===== src/rtl/collision_scan_ctrl_if.sv =====
// Bundle between the obstacle generator / shared collision detector and the
// scan controller. Port suffixes are from the controller's point of view.
interface collision_scan_ctrl_if #(
    parameter int NUM_CACTI = 3
);
    logic                   frame_tick_i;
    logic                   clear_i;
    logic [NUM_CACTI-1:0]   cactus_valid_i;
    logic [9*NUM_CACTI-1:0] cactus_x_i;
    logic [9*NUM_CACTI-1:0] cactus_y_i;
    logic [6*NUM_CACTI-1:0] cactus_h_i;
    logic                   det_hit_i;
    logic [8:0]             sel_cactusX_o;
    logic [8:0]             sel_cactusY_o;
    logic [5:0]             sel_cactusHeight_o;
    logic                   scan_busy_o;
    logic                   scan_done_o;
    logic [NUM_CACTI-1:0]   hit_mask_o;
    logic                   collision_o;
    logic                   frame_overrun_o;

    modport master (
        output frame_tick_i, clear_i, cactus_valid_i, cactus_x_i, cactus_y_i,
               cactus_h_i, det_hit_i,
        input  sel_cactusX_o, sel_cactusY_o, sel_cactusHeight_o, scan_busy_o,
               scan_done_o, hit_mask_o, collision_o, frame_overrun_o
    );

    modport slave (
        input  frame_tick_i, clear_i, cactus_valid_i, cactus_x_i, cactus_y_i,
               cactus_h_i, det_hit_i,
        output sel_cactusX_o, sel_cactusY_o, sel_cactusHeight_o, scan_busy_o,
               scan_done_o, hit_mask_o, collision_o, frame_overrun_o
    );
endinterface


===== src/rtl/collision_scan_ctrl.sv =====
// Shares one collision detector across NUM_CACTI obstacle slots: snapshots the
// slots on frame_tick, scans valid ones in turn and keeps a sticky game-over flag.
module collision_scan_ctrl #(
    parameter int NUM_CACTI   = 3,
    parameter int DET_LATENCY = 1
) (
    input  logic                  clk,
    input  logic                  reset,
    collision_scan_ctrl_if.slave  bus
);
    localparam int XW = 9;
    localparam int HW = 6;
    localparam int IW = (NUM_CACTI > 1) ? $clog2(NUM_CACTI) : 1;
    localparam int CW = (DET_LATENCY > 1) ? $clog2(DET_LATENCY) : 1;
    localparam logic [IW-1:0] LAST_IDX  = IW'(NUM_CACTI - 1);
    localparam logic [CW-1:0] WAIT_INIT = CW'(DET_LATENCY - 1);

    typedef enum logic [1:0] {
        ST_IDLE  = 2'd0,
        ST_DRIVE = 2'd1,
        ST_WAIT  = 2'd2,
        ST_DONE  = 2'd3
    } state_e;

    state_e                  state_q;
    logic [IW-1:0]           idx_q;
    logic [CW-1:0]           cnt_q;
    logic [NUM_CACTI-1:0]    snap_valid_q;
    logic [XW*NUM_CACTI-1:0] snap_x_q;
    logic [XW*NUM_CACTI-1:0] snap_y_q;
    logic [HW*NUM_CACTI-1:0] snap_h_q;
    logic [NUM_CACTI-1:0]    scratch_q;
    logic [NUM_CACTI-1:0]    hit_mask_q;
    logic                    busy_q;
    logic                    done_q;
    logic                    collision_q;
    logic                    overrun_q;

    logic [XW-1:0]           sel_x_s;
    logic [XW-1:0]           sel_y_s;
    logic [HW-1:0]           sel_h_s;

    // Detector operand mux; an unoccupied slot presents zeros so the detector never sees stale data.
    always_comb begin
        sel_x_s = '0;
        sel_y_s = '0;
        sel_h_s = '0;
        if ((state_q == ST_DRIVE || state_q == ST_WAIT) && snap_valid_q[idx_q]) begin
            sel_x_s = snap_x_q[XW*int'(idx_q) +: XW];
            sel_y_s = snap_y_q[XW*int'(idx_q) +: XW];
            sel_h_s = snap_h_q[HW*int'(idx_q) +: HW];
        end else begin
            sel_x_s = '0;
            sel_y_s = '0;
            sel_h_s = '0;
        end
    end

    // Scan sequencer: snapshot, per-slot drive/wait, and sticky result flags.
    always_ff @(posedge clk or negedge reset) begin
        if (!reset) begin
            state_q      <= ST_IDLE;
            idx_q        <= '0;
            cnt_q        <= '0;
            snap_valid_q <= '0;
            snap_x_q     <= '0;
            snap_y_q     <= '0;
            snap_h_q     <= '0;
            scratch_q    <= '0;
            hit_mask_q   <= '0;
            busy_q       <= 1'b0;
            done_q       <= 1'b0;
            collision_q  <= 1'b0;
            overrun_q    <= 1'b0;
        end else if (bus.clear_i) begin
            state_q      <= ST_IDLE;
            idx_q        <= '0;
            cnt_q        <= '0;
            scratch_q    <= '0;
            hit_mask_q   <= '0;
            busy_q       <= 1'b0;
            done_q       <= 1'b0;
            collision_q  <= 1'b0;
            overrun_q    <= 1'b0;
        end else begin
            done_q <= 1'b0;
            if (bus.frame_tick_i && (state_q != ST_IDLE)) begin
                overrun_q <= 1'b1;
            end else begin
                overrun_q <= overrun_q;
            end
            case (state_q)
                ST_IDLE: begin
                    // Once game over is latched the scene stays frozen until clear.
                    if (bus.frame_tick_i && !collision_q) begin
                        snap_valid_q <= bus.cactus_valid_i;
                        snap_x_q     <= bus.cactus_x_i;
                        snap_y_q     <= bus.cactus_y_i;
                        snap_h_q     <= bus.cactus_h_i;
                        idx_q        <= '0;
                        scratch_q    <= '0;
                        busy_q       <= 1'b1;
                        state_q      <= ST_DRIVE;
                    end else begin
                        busy_q       <= 1'b0;
                    end
                end
                ST_DRIVE: begin
                    if (snap_valid_q[idx_q]) begin
                        cnt_q   <= WAIT_INIT;
                        state_q <= ST_WAIT;
                    end else begin
                        scratch_q[idx_q] <= 1'b0;
                        if (idx_q == LAST_IDX) begin
                            done_q  <= 1'b1;
                            state_q <= ST_DONE;
                        end else begin
                            idx_q   <= idx_q + IW'(1);
                            state_q <= ST_DRIVE;
                        end
                    end
                end
                ST_WAIT: begin
                    if (cnt_q == '0) begin
                        scratch_q[idx_q] <= bus.det_hit_i;
                        if (idx_q == LAST_IDX) begin
                            done_q  <= 1'b1;
                            state_q <= ST_DONE;
                        end else begin
                            idx_q   <= idx_q + IW'(1);
                            state_q <= ST_DRIVE;
                        end
                    end else begin
                        cnt_q <= cnt_q - CW'(1);
                    end
                end
                ST_DONE: begin
                    hit_mask_q  <= scratch_q;
                    collision_q <= collision_q | (|scratch_q);
                    idx_q       <= '0;
                    busy_q      <= 1'b0;
                    state_q     <= ST_IDLE;
                end
                default: begin
                    busy_q  <= 1'b0;
                    state_q <= ST_IDLE;
                end
            endcase
        end
    end

    assign bus.sel_cactusX_o      = sel_x_s;
    assign bus.sel_cactusY_o      = sel_y_s;
    assign bus.sel_cactusHeight_o = sel_h_s;
    assign bus.scan_busy_o        = busy_q;
    assign bus.scan_done_o        = done_q;
    assign bus.hit_mask_o         = hit_mask_q;
    assign bus.collision_o        = collision_q;
    assign bus.frame_overrun_o    = overrun_q;
endmodule

===== src/flat_wrapper.sv =====
// flat-port wrapper written by rule: the top's interface ports become plain ports
module collision_scan_ctrl_flat 
#(
    parameter int NUM_CACTI   = 3,
    parameter int DET_LATENCY = 1
)
  (clk, reset, bus_frame_tick_i, bus_clear_i, bus_cactus_valid_i, bus_cactus_x_i, bus_cactus_y_i, bus_cactus_h_i, bus_det_hit_i, bus_sel_cactusX_o, bus_sel_cactusY_o, bus_sel_cactusHeight_o, bus_scan_busy_o, bus_scan_done_o, bus_hit_mask_o, bus_collision_o, bus_frame_overrun_o);
  collision_scan_ctrl_if #(.NUM_CACTI(NUM_CACTI)) bus_i ();
  input  logic clk;
  input  logic reset;
  input wire logic [$bits(bus_i.frame_tick_i)-1:0] bus_frame_tick_i;
  input wire logic [$bits(bus_i.clear_i)-1:0] bus_clear_i;
  input wire logic [$bits(bus_i.cactus_valid_i)-1:0] bus_cactus_valid_i;
  input wire logic [$bits(bus_i.cactus_x_i)-1:0] bus_cactus_x_i;
  input wire logic [$bits(bus_i.cactus_y_i)-1:0] bus_cactus_y_i;
  input wire logic [$bits(bus_i.cactus_h_i)-1:0] bus_cactus_h_i;
  input wire logic [$bits(bus_i.det_hit_i)-1:0] bus_det_hit_i;
  output wire logic [$bits(bus_i.sel_cactusX_o)-1:0] bus_sel_cactusX_o;
  output wire logic [$bits(bus_i.sel_cactusY_o)-1:0] bus_sel_cactusY_o;
  output wire logic [$bits(bus_i.sel_cactusHeight_o)-1:0] bus_sel_cactusHeight_o;
  output wire logic [$bits(bus_i.scan_busy_o)-1:0] bus_scan_busy_o;
  output wire logic [$bits(bus_i.scan_done_o)-1:0] bus_scan_done_o;
  output wire logic [$bits(bus_i.hit_mask_o)-1:0] bus_hit_mask_o;
  output wire logic [$bits(bus_i.collision_o)-1:0] bus_collision_o;
  output wire logic [$bits(bus_i.frame_overrun_o)-1:0] bus_frame_overrun_o;
  assign bus_i.frame_tick_i = bus_frame_tick_i;
  assign bus_i.clear_i = bus_clear_i;
  assign bus_i.cactus_valid_i = bus_cactus_valid_i;
  assign bus_i.cactus_x_i = bus_cactus_x_i;
  assign bus_i.cactus_y_i = bus_cactus_y_i;
  assign bus_i.cactus_h_i = bus_cactus_h_i;
  assign bus_i.det_hit_i = bus_det_hit_i;
  assign bus_sel_cactusX_o = bus_i.sel_cactusX_o;
  assign bus_sel_cactusY_o = bus_i.sel_cactusY_o;
  assign bus_sel_cactusHeight_o = bus_i.sel_cactusHeight_o;
  assign bus_scan_busy_o = bus_i.scan_busy_o;
  assign bus_scan_done_o = bus_i.scan_done_o;
  assign bus_hit_mask_o = bus_i.hit_mask_o;
  assign bus_collision_o = bus_i.collision_o;
  assign bus_frame_overrun_o = bus_i.frame_overrun_o;
  collision_scan_ctrl #(.NUM_CACTI(NUM_CACTI), .DET_LATENCY(DET_LATENCY)) u_core (.clk(clk), .reset(reset), .bus(bus_i));
endmodule

===== config.mk =====
export PLATFORM = asap7
export DESIGN_NAME = collision_scan_ctrl_flat
export DESIGN_NICKNAME = d
export VERILOG_FILES = /design/src/rtl/collision_scan_ctrl_if.sv /design/src/rtl/collision_scan_ctrl.sv /design/src/flat_wrapper.sv
export SDC_FILE = /design/constraint.sdc
export NUM_CORES = 1
export LEC_CHECK = 0
export BUFFER_PORTS_ARGS = -buffer_cell BUFx2_ASAP7_75t_R
export CORE_ASPECT_RATIO = 1.25
export CORE_MARGIN = 1.2
export CORE_UTILIZATION = 40
export CORNER = BC
export CTS_CLUSTER_DIAMETER = 25
export DETAILED_ROUTE_END_ITERATION = 10
export GPL_ROUTABILITY_DRIVEN = 1
export PLACE_DENSITY = 0.63
export RECOVER_POWER = 25
export SYNTH_ARGS = -nofsm -noshare
export SYNTH_HDL_FRONTEND = slang
export SYNTH_SLANG_ARGS = --single-unit

===== constraint.sdc =====
# times in ps, capacitances in fF
create_clock -name clk -period 220 [get_ports clk]
set_input_delay 33 -clock clk [delete_from_list [all_inputs] [get_ports clk]]
set_output_delay 33 -clock clk [all_outputs]
set_load 3 [all_outputs]

==> impl_summary.txt <==
----------------------------------------------------
[Timing]
  Highest achievable clock rate ... about 4 GHz
  Setup violators final ... 24
  Clock Skews ... 4.416 ps
  Slew at the pin closest to its max-slew limit ... about 200 ps
  Clock period minus worst slack ... 251.5 ps
  Final Hold Viols ... 0
  Worst max-slew margin expressed relative to the limit ... 0.3693
  Period utilization ... 1.143
  Setup slack of the critical path after layout ... -31.52 ps
  RSZ-0062 raised after global routing ... true
  Final max-slew violation count ... 0

[CTS]
  Clock Sinks ... between 80 and 90
  CTS tree ... built
  Worst-path clk slew ... approximately 23 ps
  Clock tree buffer depth ... 2
  H-tree Lvls ... 3
  CTS buffer count ... 9
  Clock Latency Late Sink ... 49 ps
  Clock Tree Root ... BUFx4_ASAP7_75t_R

[Detailed routing]
  Iter 0 DRT Violations ... approximately 150
  DRC violation count after routing ... 0
  Average wire per cell in the routed design ... 1.866 um
  Vias ... about 5100
  Routed Wire Length ... 1.541 mm
  Routed vias/inst ... 6.122
  Drt first pass iters ... 4
  M3 Wirelength ... 749 um
  Wire length the detailed router placed on M2 ... 577 um
  Antenna Violating Nets Remaining ... 0
  Routed length on M4 ... about 130 um

[Power]
  Lkg Pwr ... 45.84 nW
  Comb pwr share ... 0.471
  Fraction of power spent switching nets ... 0.3512
  Clock power frac ... 0.149
  Power per standard cell area ... about 27000 nW/um^2
  Share of total power in sequential cells ... 0.379
  Int Pwr ... 0.001532 W
  Reported net switching power ... 0.0008292 W
  Largest voltage drop on the vdd net ... 5753 uV
  PnR Total Power ... 0.002361 W

[Synthesis]
  Average cell area after synthesis ... roughly 0.14 sq um
  Area of the mapped netlist ... around 69 sq um
  Sequential share of the synthesized area ... 0.4903
  Yosys warning total ... 1
  Share of synthesized registers carrying an async set or reset ... 1.000
  Post-synthesis instance total ... 486
  Synthesis-stage register bit count ... 89
  Flip-flop cell with the highest count after synthesis ... DFFASRHQNx1_ASAP7_75t_R
  Post-synthesis cell type count ... 29

[Placed design]
  Placed wire-length estimate after detailed placement ... 1.115 mm
  Buffers added on ports ... between 100 and 150
  Cell Area, Placed ... 82.46 sq um
  Placer's final routability congestion estimate ... between 0.5 and 0.6

[Setup path]
  WP data arrival ... 219 ps
  Max Fanout on Critical Path ... 10
  R2R depth ... 6
  Master of the slowest instance on the critical path ... DFFASRHQNx1_ASAP7_75t_R
  Reg-to-reg slack, setup ... 25 ps
  Worst r2r dst ... u_core.snap_valid_q[0]
  Required time worst endpoint ... 187 ps
  Startpoint of the most critical setup path ... u_core.idx_q[0]
  Critical path's largest stage delay ... 54 ps
  R2R Path Start ... u_core.state_q[1]
  Critical Setup Path Class ... flop to output port
  CP Cell Sequence ... BUFx3, AND3x4, OA21x2, BUFx6f, OA21x2, BUFx6f
  Startpoint Class ... flop
  Critical Path Sink Type ... output port

[Die]
  Starting density of the core ... 0.4123
  Die Wd ... 14.13 um
  Area of the core ... 166.9 sq um
  Die area ... 241.1 sq um
  Site row count ... 53
  Overall die height ... between 15 and 20 um
  Number of top-level pins ... approximately 110

[GRT]
  Overflow left after global routing ... 0
  Total Routing Usage GR ... 0.07863
  Via count of the first global-routing pass ... 4928
  First-pass GRT wire length ... 2.406 mm
  Maximum number of pins on one net before global-route repair ... between 50 and 60

[Min path]
  Hold path endpoint ... u_core.snap_x_q[23]
  Startpoint of the tightest hold check path ... bus_cactus_x_i[23]
  Number of cells on the worst hold path ... 3
  Class of the tightest hold or removal check ... primary input to flop

[Cells and area]
  Signed area change from the synthesized netlist to the final layout ... 29.28%
  Multi-input gate area ... approximately 30 sq um
  Net count of the finished layout ... 795
  Number of inserted diodes ... 0
  Final instance area ... 88.97 sq um
  Fill count ... approximately 930
  Combined flip-flop and latch cell area ... 33.74 sq um
  Core occupancy in the finished layout ... 0.5330
  Share of post-route cells with drive strength above 1 ... 0.4347

[Job]
  Max_cap viols ... 0

[Run status]
  Outcome ... finished with violations
  Violated checks ... negative setup slack

----------------------------------------------------
[area by class of cell]
| type | count | share of cell area |
|---|---|---|
| flip-flops and latches | 89 | 0.3792 |
| multi-input cells | 304 | 0.3301 |
| repair buffers | 166 | 0.1665 |
| tie cells | 89 | 0.04376 |
| well taps | 106 | 0.03474 |
| inverters | 56 | 0.02802 |
| clock buffers | 12 | 0.01393 |
| clock inverters | 4 | 0.003769 |
[worst max path at each step]
stage,endpoint,slack (ps),depth (start not counted)
finish,bus_sel_cactusHeight_o[1],-32,6
global route,bus_sel_cactusHeight_o[2],-38,6
CTS,bus_sel_cactusX_o[3],-32,6
detailed placement,bus_sel_cactusY_o[5],19,6
global placement,bus_sel_cactusY_o[5],21,6
floorplan,bus_sel_cactusHeight_o[0],24,5
[state kept, by name, indices dropped and copies added (netlist names)]
name / flops
u_core.bus.scan_busy_o: 1
u_core.snap_h_q: 18
u_core.bus.collision_o: 1
u_core.snap_valid_q: 3
u_core.idx_q: 2
u_core.bus.scan_done_o: 1
u_core.bus.frame_overrun_o: 1
u_core.state_q: 2
u_core.bus.hit_mask_o: 3
u_core.scratch_q: 3
u_core.snap_x_q: 27
u_core.snap_y_q: 27
[cells by family (layout without fill, tap and decap cells)]
group,count (synthesis),in the layout,synth area share
and+or+nand+nor,151,151,0.1964
xor gates and xnor gates,1,1,0.002331
other,1,89,0.0006356
DFF,89,89,0.4903
buffers and inverters,92,238,0.08496
AOI/OAI and AO/OA,152,152,0.2254
[cells in the mapped netlist (2+ instances only)]
library cell              n  area [sq um]
AND2x2_ASAP7_75t_R       48         4.199
AND3x1_ASAP7_75t_R       24         2.100
AND4x1_ASAP7_75t_R        2        0.2041
AO21x1_ASAP7_75t_R       63         5.511
AO21x2_ASAP7_75t_R       16         1.633
AO32x1_ASAP7_75t_R        4        0.4666
AOI21x1_ASAP7_75t_R       4        0.4666
BUFx12f_ASAP7_75t_R       2        0.5249
BUFx2_ASAP7_75t_R        18         1.312
BUFx3_ASAP7_75t_R        14         1.225
BUFx6f_ASAP7_75t_R        2        0.2916
DFFASRHQNx1_ASAP7_75t_R  89         33.74
INVx1_ASAP7_75t_R        55         2.406
NAND2x1_ASAP7_75t_R      30         2.624
NOR2x1_ASAP7_75t_R       42         3.674
OA211x2_ASAP7_75t_R      29         3.383
OA21x2_ASAP7_75t_R       30         3.062
OAI21x1_ASAP7_75t_R       2        0.2333
OR3x1_ASAP7_75t_R         2        0.1750
[cell usage in the layout (no fill, tap or decap), drive strengths merged, types with 2 or more instances in the layout]
| cell | instances |
|---|---|
| NAND2 | 30 |
| INV | 60 |
| TIEHI | 89 |
| DFFASRHQN | 89 |
| AND4 | 2 |
| NOR2 | 42 |
| AND2 | 48 |
| BUF | 178 |
| AO21 | 79 |
| AOI21 | 4 |
| AND3 | 24 |
| AO32 | 4 |
| OA211 | 29 |
| OA21 | 30 |
| OR3 | 2 |
| OAI21 | 2 |
[metal layers]
layer  vias up  share of wire  global-route usage
M1        1965              -                   -
M2        2742           0.37              0.1744
M3         275           0.49              0.1572
M4          75          0.083             0.01942
M5           0          0.056             0.03465
M6           0              0                   0
M7           -              0                   0
[worst max-delay path, delay by kind of cell, from the launching register on]
family	cells	cell delay (ps)
buffers and inverters	3	54
AND/OR/NAND/NOR	1	22
AO/OA/AOI/OAI	2	38
flip-flops	1	54
[power by group through the flow]
stage                     registers (W)  clock network (W)  logic (W)
after floorplan                0.000895                  0   0.000829
after global placement         0.000913                  0   0.000982
after detailed placement       0.000913                  0   0.000988
after CTS                      0.000897           0.000357    0.00107
after global routing           0.000907           0.000372    0.00116
final                          0.000896           0.000353    0.00111
[repair_timing]
item,in CTS,in global routing
setup buffers,1,1
cloned,1,1
hold buffers,34,0
setup endpoints to repair,24,24
gates resized for setup,36,22
endpoints found under the hold margin,34,0
pin swaps,2,0
[metrics by stage]
step / setup slack [ps] / cells / hold WS, ps / setup TNS [ps]
final: -31.52 / 826 / 5.513 / -713.0
after global routing: -37.66 / 826 / 3.778 / -862.3
after CTS: -32.24 / 824 / 4.907 / -712.1
after detailed placement: 19.09 / 772 / 40.03 / 0
after global placement: 21.17 / 772 / 39.89 / 0
after floorplan: 23.96 / 574 / 16.10 / 0
No activity file was read; power rests on OpenSTA's default activity.
